--- src/rtl/regression_accumulator.sv ---
// Accumulates sum_x, sum_y, sum_xy and sum_xx over up to MAX_PAIRS (x,y) pairs read from a sample memory.
// Latency: done pulses 3*count+1 cycles after start is accepted, or 1 cycle after when count is 0.
// Backpressure: none; start is accepted only in IDLE, and sums hold after done until the next start.
module regression_accumulator #(
    parameter int MAX_PAIRS = 32
) (
    input  logic        clk,
    input  logic        rst,
    input  logic        start,
    input  logic [5:0]  n_pairs,
    output logic [5:0]  mem_addr,
    output logic        mem_wr,
    input  logic [7:0]  mem_out,
    output logic [12:0] sum_x,
    output logic [12:0] sum_y,
    output logic [20:0] sum_xy,
    output logic [20:0] sum_xx,
    output logic        busy,
    output logic        done
);

    typedef enum logic [2:0] {
        IDLE,
        FETCH_X,
        FETCH_Y,
        ACC,
        DONE
    } state_t;

    localparam logic [5:0] MAX_CNT = 6'(MAX_PAIRS);

    state_t      state;
    state_t      next_state;
    logic [5:0]  count_q;
    logic [4:0]  k_q;
    logic [5:0]  addr_q;
    logic [7:0]  x_q;
    logic [5:0]  n_clamped;
    logic        last_pair;
    logic [15:0] prod_xy;
    logic [15:0] prod_xx;

    // The memory is read-only from this block.
    assign mem_wr    = 1'b0;

    assign n_clamped = (n_pairs > MAX_CNT) ? MAX_CNT : n_pairs;
    assign last_pair = ({1'b0, k_q} == (count_q - 6'd1));
    assign prod_xy   = 16'(x_q) * 16'(mem_out);
    assign prod_xx   = 16'(x_q) * 16'(x_q);

    // State register.
    always_ff @(posedge clk or posedge rst) begin
        if (rst) begin
            state <= IDLE;
        end else begin
            state <= next_state;
        end
    end

    // Next state, busy and read address; the address is held from addr_q outside the fetch states.
    always_comb begin
        next_state = state;
        busy       = 1'b0;
        mem_addr   = addr_q;
        case (state)
            IDLE: begin
                if (start) begin
                    next_state = (n_clamped == 6'd0) ? DONE : FETCH_X;
                end
            end
            FETCH_X: begin
                busy       = 1'b1;
                mem_addr   = {k_q, 1'b0};
                next_state = FETCH_Y;
            end
            FETCH_Y: begin
                busy       = 1'b1;
                mem_addr   = {k_q, 1'b1};
                next_state = ACC;
            end
            ACC: begin
                busy       = 1'b1;
                next_state = last_pair ? DONE : FETCH_X;
            end
            DONE: begin
                next_state = IDLE;
            end
            default: begin
                next_state = IDLE;
            end
        endcase
    end

    // Datapath: pair index, x capture, sums, held address and the done pulse.
    // done is registered off the DONE state, so it lands the cycle after DONE and the sums are already final.
    always_ff @(posedge clk or posedge rst) begin
        if (rst) begin
            count_q <= 6'd0;
            k_q     <= 5'd0;
            addr_q  <= 6'd0;
            x_q     <= 8'd0;
            sum_x   <= 13'd0;
            sum_y   <= 13'd0;
            sum_xy  <= 21'd0;
            sum_xx  <= 21'd0;
            done    <= 1'b0;
        end else begin
            done   <= (state == DONE);
            addr_q <= mem_addr;
            case (state)
                IDLE: begin
                    if (start) begin
                        count_q <= n_clamped;
                        k_q     <= 5'd0;
                        sum_x   <= 13'd0;
                        sum_y   <= 13'd0;
                        sum_xy  <= 21'd0;
                        sum_xx  <= 21'd0;
                    end
                end
                FETCH_Y: begin
                    x_q <= mem_out;
                end
                ACC: begin
                    sum_x  <= sum_x + {5'd0, x_q};
                    sum_y  <= sum_y + {5'd0, mem_out};
                    sum_xy <= sum_xy + {5'd0, prod_xy};
                    sum_xx <= sum_xx + {5'd0, prod_xx};
                    if (!last_pair) begin
                        k_q <= k_q + 5'd1;
                    end
                end
                default: begin
                end
            endcase
        end
    end

endmodule

--- config.mk ---
export PLATFORM = asap7
export DESIGN_NAME = regression_accumulator
export DESIGN_NICKNAME = d
export VERILOG_FILES = /design/src/rtl/regression_accumulator.sv
export SDC_FILE = /design/constraint.sdc
export NUM_CORES = 1
export LEC_CHECK = 0
export BUFFER_PORTS_ARGS = -buffer_cell BUFx2_ASAP7_75t_R
export CORE_UTILIZATION = 46
export CORNER = BC
export DETAILED_ROUTE_END_ITERATION = 10
export HOLD_SLACK_MARGIN = 5.0
export PLACE_DENSITY_LB_ADDON = 0.25
export RECOVER_POWER = 100
export SYNTH_ARGS = -nofsm -noshare
export SYNTH_HDL_FRONTEND = slang
export SYNTH_SLANG_ARGS = --single-unit
--- constraint.sdc ---
# times in ps, capacitances in fF
create_clock -name clk -period 1340 [get_ports clk]
set_clock_uncertainty 5 [all_clocks]
set_input_delay 268 -clock clk [delete_from_list [all_inputs] [get_ports clk]]
set_output_delay 268 -clock clk [all_outputs]
set_load 10 [all_outputs]
# [Word level (Yosys, flattened, before mapping)]
# Cells that the tools add are included.
[word_totals] ramBits=0 wordCells=49 input_bits=17 mem_count=0 rom_bits=0 latchBits=0 register_bits=97
[op_classes] n_bitwise=0 add_sub_neg=6 shifts=0 n_lt_le_gt_ge=1 mux=16 mul=2 reduce_logical=7 eq_ne=7 div=0
[op_table] operator="case mux 21 bit (2 select lines)" n=2
[op_table] operator="case mux 13 bit (2 select lines)" n=2
[op_table] operator="adder 21 x 16 -> 21 bit" n=2
[op_table] operator="multiplier 8 x 8 -> 16 bit" n=2
[op_table] operator="adder 13 x 8 -> 13 bit" n=2
[op_table] operator="2-to-1 mux 21 bit" n=1
[op_table] operator="2-to-1 mux 13 bit" n=1
[op_table] operator="case mux 3 bit (4 select lines)" n=1
[op_table] operator="case mux 6 bit (2 select lines)" n=1
[op_table] operator="2-to-1 mux 5 bit" n=2
[op_table] operator="case mux 5 bit (2 select lines)" n=1
[op_table] operator="2-to-1 mux 3 bit" n=3
[op_table] operator="== test 3 x 2 -> 1 bit, second input constant" n=2
[op_table] operator="== test 5 x 6 -> 1 bit" n=1
[op_table] operator="> comparator 6 bit, second input constant" n=1
[op_table] operator="zero test 6 bit" n=1
[op_table] operator="2-to-1 mux 6 bit" n=1
[op_table] operator="subtractor 6 x 1 -> 6 bit, second input constant" n=1
[op_table] operator="adder 5 x 1 -> 5 bit, second input constant" n=1
[op_table] operator="inequality test 2 bit, second input constant" n=2
[op_table] operator="AND reduction 2 bit" n=2
[op_table] operator="== test 3 x 1 -> 1 bit, second input constant" n=1
[op_table] operator="== test 3 bit, second input constant" n=1
[op_table] operator="zero test 3 bit" n=1
[op_table] operator="4 further kinds" n=4

# [Logic depth before layout (Yosys ltp)]
# Gate-level depths: netlist of the first run.
[logic_depth] ltp_word=6 mapped_depth=20 mapped_depth_nobuf=18

# [Least setup slack after synthesis of the first run]
# No wires, ideal clock.
[synth_timing] path_kind="input-to-reg" startpoint="in mem_out[5]" endpoint="reg sum_xy[13]" arrival_time_ps=668.7 slack_ps=651.4 setup_ps=14.9 path_stages=17 cell_sequence="BUFx2 AND2x2 XNOR2x2 XNOR2x2 FAx1 INVx1 FAx1 INVx1 FAx1 XOR2x2 NAND2x1 OR3x1 AO21x1 AND2x2 OA21x2 XOR2x2 AO22x1"
[synth_via] elab_chain_cells=3
[synth_lines] element="start: declaration" line_no="13" source="input logic [7:0] mem_out,"
[synth_lines] element="multiplier 8 x 8 -> 16 bit" line_no="48" source="assign prod_xy = 16'(x_q) * 16'(mem_out);"
[synth_lines] element="adder 21 x 16 -> 21 bit" line_no="127" source="sum_xy <= sum_xy + {5'd0, prod_xy};"
[synth_lines] element="case mux 21 bit (2 select lines)" line_no="110" source="case (state)"
[synth_lines] element="end signal: assignment" line_no="127"
[synth_lines] element="end: declaration" line_no="16" source="output logic [20:0] sum_xy,"
# Every way passes these cells.
# A chain may end at the register's enable or synchronous reset.

# [Worst setup path after layout of the first run]
[layout_timing] startpoint="in mem_out[3]" endpoint="reg sum_xy[13]"
# Same word-level chain as after synthesis.

==> results.md, run 1 <==
- Status: finished, final reports clean
- Routed vias: approximately 9900
- Number of hold buffers added after cts: 0
- Vias/cell: 7.11
- Top FF cell, synth: DFFASRHQNx1
- Final Hold Viols: 0
- Rows: 65
- Post-synthesis cell type count: 45
- Core area: approximately 310 sq um
- Worst-path fanout max: 13
- Min Tclk post-route: 665 ps
- Layout cell share with drive strength beyond 1: 0.348
- Die area: 388 sq um
- Fmax: about 1.5 GHz
- Starting Density: 0.464
- Commonest non-fill, non-tap cell in the layout: INVx1
- Port bufs: 92
- Filler cells: 1709
- Inserted Diodes: 0
- Yosys reg bits: a little under 100
- CTS buffer count: 9
- WL/cell: roughly 2.1 um
- Die Wd: 19.7 um
- Sum Neg Setup Slack: 0 ps
- DRT iter0 DRCs: 169
- CP arrival: 697 ps
- Root buffer cell: BUFx4
- Residual DRC count: 0
- Commonest non-fill, non-tap cells in the layout: 177 x INVx1, 97 x DFFASRHQNx1, 97 x TIEHIx1, 93 x BUFx2, 80 x XNOR2x2
- Pre-antenna DRT Iters: 4
- Post-Synthesis Cells: between 1000 and 1500
- Register area share after synthesis: 0.255
- Clock transition at path regs: 24 ps
- Gr ovfl total: 0
- Startpoint Class: input port
- Worst setup EP type: flip-flop
- Nets@finish: 1357
- Hold crit path type: reg2reg
- Max Slew Vio Count: 0
- CP required: 1372 ps
- M3 Wirelength: around 1.5 mm
- First-pass GRT wire length: 4.64 mm
- Wire length on M2: 1.13 mm
- Period utilisation layout: 0.496
- Final Setup Violations: 0
- Die Y: 19.7 um
- # clock sinks: 97
- Resize count post-CTS: 0
- CTS max path bufs: 2
- GRT Total Usage: 0.0918
- Routed WL: just under 3 mm
- Area Overhead vs Synth: 8.54%
- Max-cap check violation count: 0
- Hpwl dp: 2.15 mm
- Synthesized cell area: 144 sq um
- Synthesis Warnings: 1
- CP Class: in2reg
- Final Wtd Congestion: 0.565
- Post-Syn Area per Cell: roughly 0.13 sq um
- Largest net degree at the start of global routing: 57
- M4 wire length: approximately 230 um
- Clock latency at the later pin of the worst-skew pair: 53 ps
- CTS tree: built
- Vias in the first global route: 9316
- Post-DRT Antenna Nets: 0
- CTS H-Tree Depth: 3
- RSZ-0062 raised after global routing: false
- Worst slew pin tran: 276 ps
- R2r setup slk: 724 ps
- Async SR Flop Fraction: 1.00
- IO Count: 94
- Postcts setup bufs: 0
- Slew Limit Headroom: 0.137
-- routing by layer --
layer,share of wire,vias to the layer above,track usage
M1,-,3648,-
M2,0.39,5777,0.219
M3,0.51,441,0.190
M4,0.080,57,0.0196
M5,0.020,0,0.0174
M6,0,0,0
M7,0,-,0
-- layout make-up --
cell class,instances,area [sq um],share of cell area
tie,98,4.29,0.0274
clock buffer,9,0.919,0.00588
timing repair buffer,95,6.95,0.0445
tap,130,3.79,0.0243
clock inverter,6,1.02,0.00653
multi-input combinational,784,94.7,0.606
sequential,97,36.8,0.235
inverter,177,7.74,0.0496
-- logic make-up after synthesis --
family,share of synthesized area
other,0.000608
adders and majority gates,0.149
and+or+nand+nor,0.208
AOI/OAI and AO/OA,0.176
xor gates and xnor gates,0.126
buffers and inverters,0.0849
DFF,0.255
-- synth_stat cells (15+ instances only) --
library cell,number,share of area
XOR2x2,29,0.032
FAx1,78,0.11
OR3x1,43,0.026
OAI21x1,22,0.018
NOR2x1,41,0.025
AND3x1,35,0.021
OA211x2,15,0.012
AND2x2,65,0.040
AO21x1,66,0.040
OA21x2,41,0.029
NAND2x1,67,0.041
INVx1,177,0.054
MAJx2,42,0.038
OR2x2,44,0.027
BUFx2,53,0.027
DFFASRHQNx1,97,0.26
XNOR2x2,80,0.089
AO22x1,28,0.026
-- state kept, by name, indices dropped and copies added (netlist names) --
name and count:
count_q 6, state 3, sum_xx 21, sum_xy 21, sum_y 13, k_q 5
done 1, sum_x 13, addr_q 6, x_q 8
-- critical path: stages --
cell and delay (ps):
BUFx2 25, AND2x2 26, FAx1 29, INVx1 14
FAx1 31, INVx1 15, FAx1 30, INVx1 14
FAx1 75, XOR2x2 42, NAND2x1 10, OR3x1 21
AO21x1 18, AND2x2 17, OA21x2 19, XOR2x2 24
AO22x1 16
-- path summary, 6_finish.rpt --
kind | depth (start not counted) | start | endpoint
min reg2reg | 1 | addr_q[0]$_DFF_PP0_ | addr_q[0]$_DFF_PP0_
max in group asynchronous | 3 | rst | sum_x[1]$_DFFE_PP0P_
max | 17 | mem_out[3] | sum_xy[13]$_DFFE_PP0P_
max reg2reg | 17 | x_q[6]$_DFFE_PP0P_ | sum_xy[13]$_DFFE_PP0P_
min | 1 | addr_q[0]$_DFF_PP0_ | addr_q[0]$_DFF_PP0_
min in group asynchronous | 2 | rst | sum_xy[19]$_DFFE_PP0P_
-- through the flow --
step	cell area [sq um]	cells	utilization	setup WS, ps	hold slack, ps
floorplan	148	1215	-	651	32.7
global placement	154	1381	0.498	625	31.7
detailed placement	154	1381	0.498	623	32.1
CTS	156	1396	0.505	678	32.2
global route	156	1396	0.504	661	33.6
finish	156	1396	0.504	675	32.1
Power of run 1 is left out: the tool's default activity adds up to more than one toggle a clock period on the data nets, which glitch-free logic cannot reach.
==> run 2: changes to the inputs <==
==> constraint.sdc (replaced) <==
# times in ps, capacitances in fF
create_clock -name clk -period 610 [get_ports clk]
set_clock_uncertainty 5 [all_clocks]
set_input_delay 122 -clock clk [delete_from_list [all_inputs] [get_ports clk]]
set_output_delay 122 -clock clk [all_outputs]
set_load 10 [all_outputs]
==> results.md, run 2 (synthesis results as in run 1) <==
- Worst setup EP type: flip-flop
- Routed WL: 2.91 mm
- Postcts setup bufs: 0
- Worst slew pin tran: between 300 and 400 ps
- Status: finished with violations
- Hold crit path type: reg2reg
- Max Slew Vio Count: 51
- Largest net degree at the start of global routing: 56
- GRT Total Usage: 0.0926
- Placed Instances: roughly 1400
- Nets@finish: roughly 1400
- Resize count post-CTS: 0
- Worst-path fanout max: 13
- CP required: 645 ps
- RSZ-0062 raised after global routing: false
- Area Overhead vs Synth: 9.80%
- Hpwl dp: between 2 and 2.5 mm
- Rows: 65
- Slowest stage delay, CP: 82 ps
- Clock latency at the later pin of the worst-skew pair: ~54 ps
- Final Instance Count excl. Fillers: 1413
- Wire length on M2: 1.14 mm
- Vias in the first global route: 9316
- CTS buffer count: 9
- CP Class: reg2reg
- Clock transition at path regs: approximately 27 ps
- Core area: 310 sq um
- Final Hold Viols: 0
- Layout cell share with drive strength beyond 1: 0.356
- Inserted Diodes: 0
- Max-cap check violation count: 1
- Post-DRT Antenna Nets: 0
- Period utilisation layout: 0.944
- Die Y: 19.7 um
- Final setup margin: between 30 and 40 ps
- DRT iter0 DRCs: around 210
- Final Wtd Congestion: 0.571
- IO Count: 94
- M3 Wirelength: 1.47 mm
- CTS max path bufs: 2
- Commonest non-fill, non-tap cell in the layout: INVx1
- Residual DRC count: 0
- Startpoint Class: flip-flop
- CTS tree: built
- M4 wire length: between 200 and 250 um
- Largest registers: sum_xx: 21 flops, sum_xy: 21 flops
- Pre-antenna DRT Iters: 4
- Sum Neg Setup Slack: 0 ps
- Number of hold buffers added after cts: 0
- CP Cell Sequence: INVx1, AND2x2, XNOR2x2, XNOR2x2, FAx1, INVx1, FAx1, INVx1, FAx1, XOR2x2, NAND2x1, OR3x1, AO21x1, AND2x2, OA21x2, XOR2x2, AO22x1
- Vias/cell: 7.06
- Failing checks: capacitance limit, slew limit
- Commonest non-fill, non-tap cells in the layout: 177 x INVx1, 98 x BUFx2, 97 x DFFASRHQNx1, 97 x TIEHIx1, 80 x XNOR2x2
- Port bufs: 92
- Slew Limit Headroom: -0.0445
- Min Hold Slack: 32.9 ps
- Min Tclk post-route: 576 ps
- Starting Density: 0.464
- Crit-path slowest cell: DFFASRHQNx1
- Final Setup Violations: 0
- CTS H-Tree Depth: 3
- Die area: ~390 sq um
- CP arrival: 610 ps
- Root buffer cell: BUFx4
- Gr ovfl total: 0
- Filler cells: 1667
- Die Wd: 19.7 um
- # clock sinks: 97
- Routed vias: between 9000 and 10000
- WL/cell: between 2 and 2.5 um
- First-pass GRT wire length: 4.67 mm
- Pre-CTS WS: 38.5 ps
- Fmax: 1.74 GHz
## run 2: cell types whose count changed in the layout (fill, tap and decap cells not counted), sizes merged
cell	change
BUF	+17
CKINVDC	+1
INV	-1
## run 2: critical path: cells and delay by family, from the launching register on
family                   cells  cell delay [ps]
adder cells (fa/ha/maj)      3              134
flip-flops                   1               82
AND/OR/NAND/NOR              4               83
buffers and inverters        3               86
XOR/XNOR                     4              114
AO/OA/AOI/OAI                3               52
## run 2: path summary, 6_finish.rpt
kind	startpoint	to	slack, ps	cells past startpoint
setup / recovery	x_q[3]$_DFFE_PP0P_	sum_xy[13]$_DFFE_PP0P_	34	17
setup reg to reg	x_q[3]$_DFFE_PP0P_	sum_xy[13]$_DFFE_PP0P_	34	17
hold reg to reg	addr_q[0]$_DFF_PP0_	addr_q[0]$_DFF_PP0_	33	1
min in group asynchronous	rst	sum_xy[19]$_DFFE_PP0P_	148	2
max in group asynchronous	rst	state[0]$_DFFE_PP0P_	279	3
hold / removal	addr_q[0]$_DFF_PP0_	addr_q[0]$_DFF_PP0_	33	1
## run 2: layer usage
layer  global-route usage  share of wire  vias up
M1                      -              -     3685
M2                  0.219           0.39     5751
M3                  0.192           0.51      475
M4                 0.0177          0.079       58
M5                 0.0206          0.022        0
M6                      0              0        0
M7                      0              0        -
## run 2: layout make-up
| type | instances | area [sq um] | area share |
|---|---|---|---|
| well taps | 130 | 3.79 | 0.0240 |
| repair buffers | 111 | 8.28 | 0.0524 |
| flip-flops and latches | 97 | 36.8 | 0.233 |
| inverters | 177 | 7.74 | 0.0490 |
| multi-input cells | 784 | 94.7 | 0.600 |
| clock buffers | 10 | 1.09 | 0.00692 |
| clock inverters | 6 | 1.33 | 0.00840 |
| tie cells | 98 | 4.29 | 0.0271 |
## run 2: per-stage QoR
step,area [sq um],util
global route,158,0.510
CTS,158,0.511
global placement,156,0.503
floorplan,148,-
detailed placement,156,0.503
finish,158,0.510
Power of run 2 is left out for the same reason.
==> run 3: changes to the inputs <==
--- a/config.mk
+++ b/config.mk
@@ -6,6 +6,7 @@
 export NUM_CORES = 1
 export LEC_CHECK = 0
 export BUFFER_PORTS_ARGS = -buffer_cell BUFx2_ASAP7_75t_R
+export CORE_MARGIN = 2.5
 export CORE_UTILIZATION = 46
 export CORNER = BC
 export DETAILED_ROUTE_END_ITERATION = 10
==> results.md, run 3 (synthesis results as in run 1) <==
- Port bufs: 92
- Fin area: 158 sq um
- Post-DRT Antenna Nets: 0
- Die area: 515 sq um
- First-pass GRT wire length: 4.92 mm
- Inserted Diodes: 0
- Routed WL: 3.11 mm
- Fmax: 1.84 GHz
- Resize count post-CTS: 0
- Wire length on M2: 1.23 mm
- Vias/cell: 7.08
- Filler cells: 1654
- CTS buffer count: 9
- M3 Wirelength: about 1.5 mm
- IO Count: 94
- Period utilisation layout: 0.889
- Layout cell share with drive strength beyond 1: 0.356
- Status: finished with violations
- Clock transition at path regs: ~26 ps
- Worst-path fanout max: 9
- Commonest non-fill, non-tap cell in the layout: INVx1
- # clock sinks: 97
- Gr ovfl total: 0
- GRT Total Usage: 0.0734
- WL/cell: 2.21 um
- CTS H-Tree Depth: 3
- Failing checks: capacitance limit, slew limit
- Crit-path slowest cell: FAx1
- Nets@finish: 1371
- Reg2Reg Depth: 15
- Worst setup EP type: flip-flop
- CP most frequent cell: FAx1
- Residual DRC count: 0
- Slowest stage delay, CP: slightly below 80 ps
- Commonest non-fill, non-tap cells in the layout: 176 x INVx1, 99 x BUFx2, 97 x DFFASRHQNx1, 97 x TIEHIx1, 80 x XNOR2x2
- RSZ-0062 raised after global routing: false
- Routed vias: about 10000
- Postcts setup bufs: 0
- Min Tclk post-route: 542 ps
- CP required: 645 ps
- Area of placed instances: 156 sq um
- Final Setup Violations: 0
- Largest net degree at the start of global routing: just under 100
- CP Cell Sequence: NOR2x1, XNOR2x2, XNOR2x2, FAx1, FAx1, FAx1, OA211x2, AO21x1, OA31x2, OA21x2, OA222x2, AO21x1, AND2x2, OR3x1, OAI21x1
- Clock latency at the later pin of the worst-skew pair: approximately 54 ps
- Worst slew pin tran: roughly 360 ps
- Core area: 304 sq um
- Sum Neg Setup Slack: 0 ps
- Area Overhead vs Synth: 9.75%
- Hold path cells: 1
- Max Slew Vio Count: 98
- Final core utilization: 0.519
- Seq. cell area: 36.8 sq um
- Multi-input logic area: roughly 95 sq um
- Max-cap check violation count: 1
- CTS max path bufs: 2
- CP Class: reg2reg
- Root buffer cell: BUFx4
- Startpoint Class: flip-flop
- Final Instance Count excl. Fillers: 1409
- Die Wd: 22.7 um
- Largest registers: sum_xx: 21 flops, sum_xy: 21 flops
- DRT iter0 DRCs: 200
- Hpwl dp: 2.40 mm
- Final Hold Viols: 0
- Hold crit path type: reg2reg
- Final Wtd Congestion: 0.567
- CTS tree: built
- Slew Limit Headroom: -0.109
- Vias in the first global route: ~9300
- CP arrival: 577 ps
- Number of hold buffers added after cts: 0
- Placed Instances: around 1400
- Starting Density: 0.473
- R2r setup slk: 68 ps
- Die Y: 22.7 um
- Rows: 64
- M4 wire length: ~280 um
- Pre-antenna DRT Iters: 3
-- run 3: changes by cell type in the layout (fill, tap and decap cells not counted) --
cell	previous run	this run
BUFx3	13	10
CKINVDCx5p33	1	3
INVx5	3	1
BUFx2	98	99
CKINVDCx6p67	2	1
INVx1	177	176
INVx2	0	1
INVx4	0	1
-- run 3: path summary, 6_finish.rpt --
kind,start,endpoint
max,x_q[5]$_DFFE_PP0P_,sum_xx[17]$_DFFE_PP0P_
min,addr_q[0]$_DFF_PP0_,addr_q[0]$_DFF_PP0_
max reg2reg,x_q[5]$_DFFE_PP0P_,sum_xx[17]$_DFFE_PP0P_
min reg2reg,addr_q[0]$_DFF_PP0_,addr_q[0]$_DFF_PP0_
max in group asynchronous,rst,sum_x[2]$_DFFE_PP0P_
min in group asynchronous,rst,sum_xy[19]$_DFFE_PP0P_
-- run 3: area by class of cell --
| cell class | instances | share of cell area |
|---|---|---|
| Clock buffer | 10 | 0.00692 |
| Clock inverter | 6 | 0.00951 |
| Inverter | 177 | 0.0491 |
| Multi-Input combinational cell | 784 | 0.600 |
| Sequential cell | 97 | 0.233 |
| Tap cell | 128 | 0.0236 |
| Tie cell | 98 | 0.0271 |
| Timing Repair Buffer | 109 | 0.0512 |
-- run 3: per-stage QoR --
step / hold WS, ps / setup WS, ps
global route: 33.3 / 47.8
finish: 32.1 / 67.6
detailed placement: 32.2 / 39.0
CTS: 32.2 / 67.9
floorplan: 32.7 / 67.4
global placement: 31.6 / 43.0
-- run 3: metal layers --
metal  vias to the layer above  part of all wire  GRT usage
M2                        5813              0.40      0.170
M1                        3681                 -          -
M7                           -                 0          0
M4                          57             0.091     0.0232
M6                           0                 0          0
M5                           0             0.023     0.0134
M3                         422              0.49      0.149
-- run 3: critical path: cells and delay by family (launching register included) --
kind            cells  cell delay [ps]
fa+ha+maj           3              182
compound gates      7              141
xor+xnor            2               56
simple gates        3               72
flops               1               70
Power of run 3 is left out for the same reason.
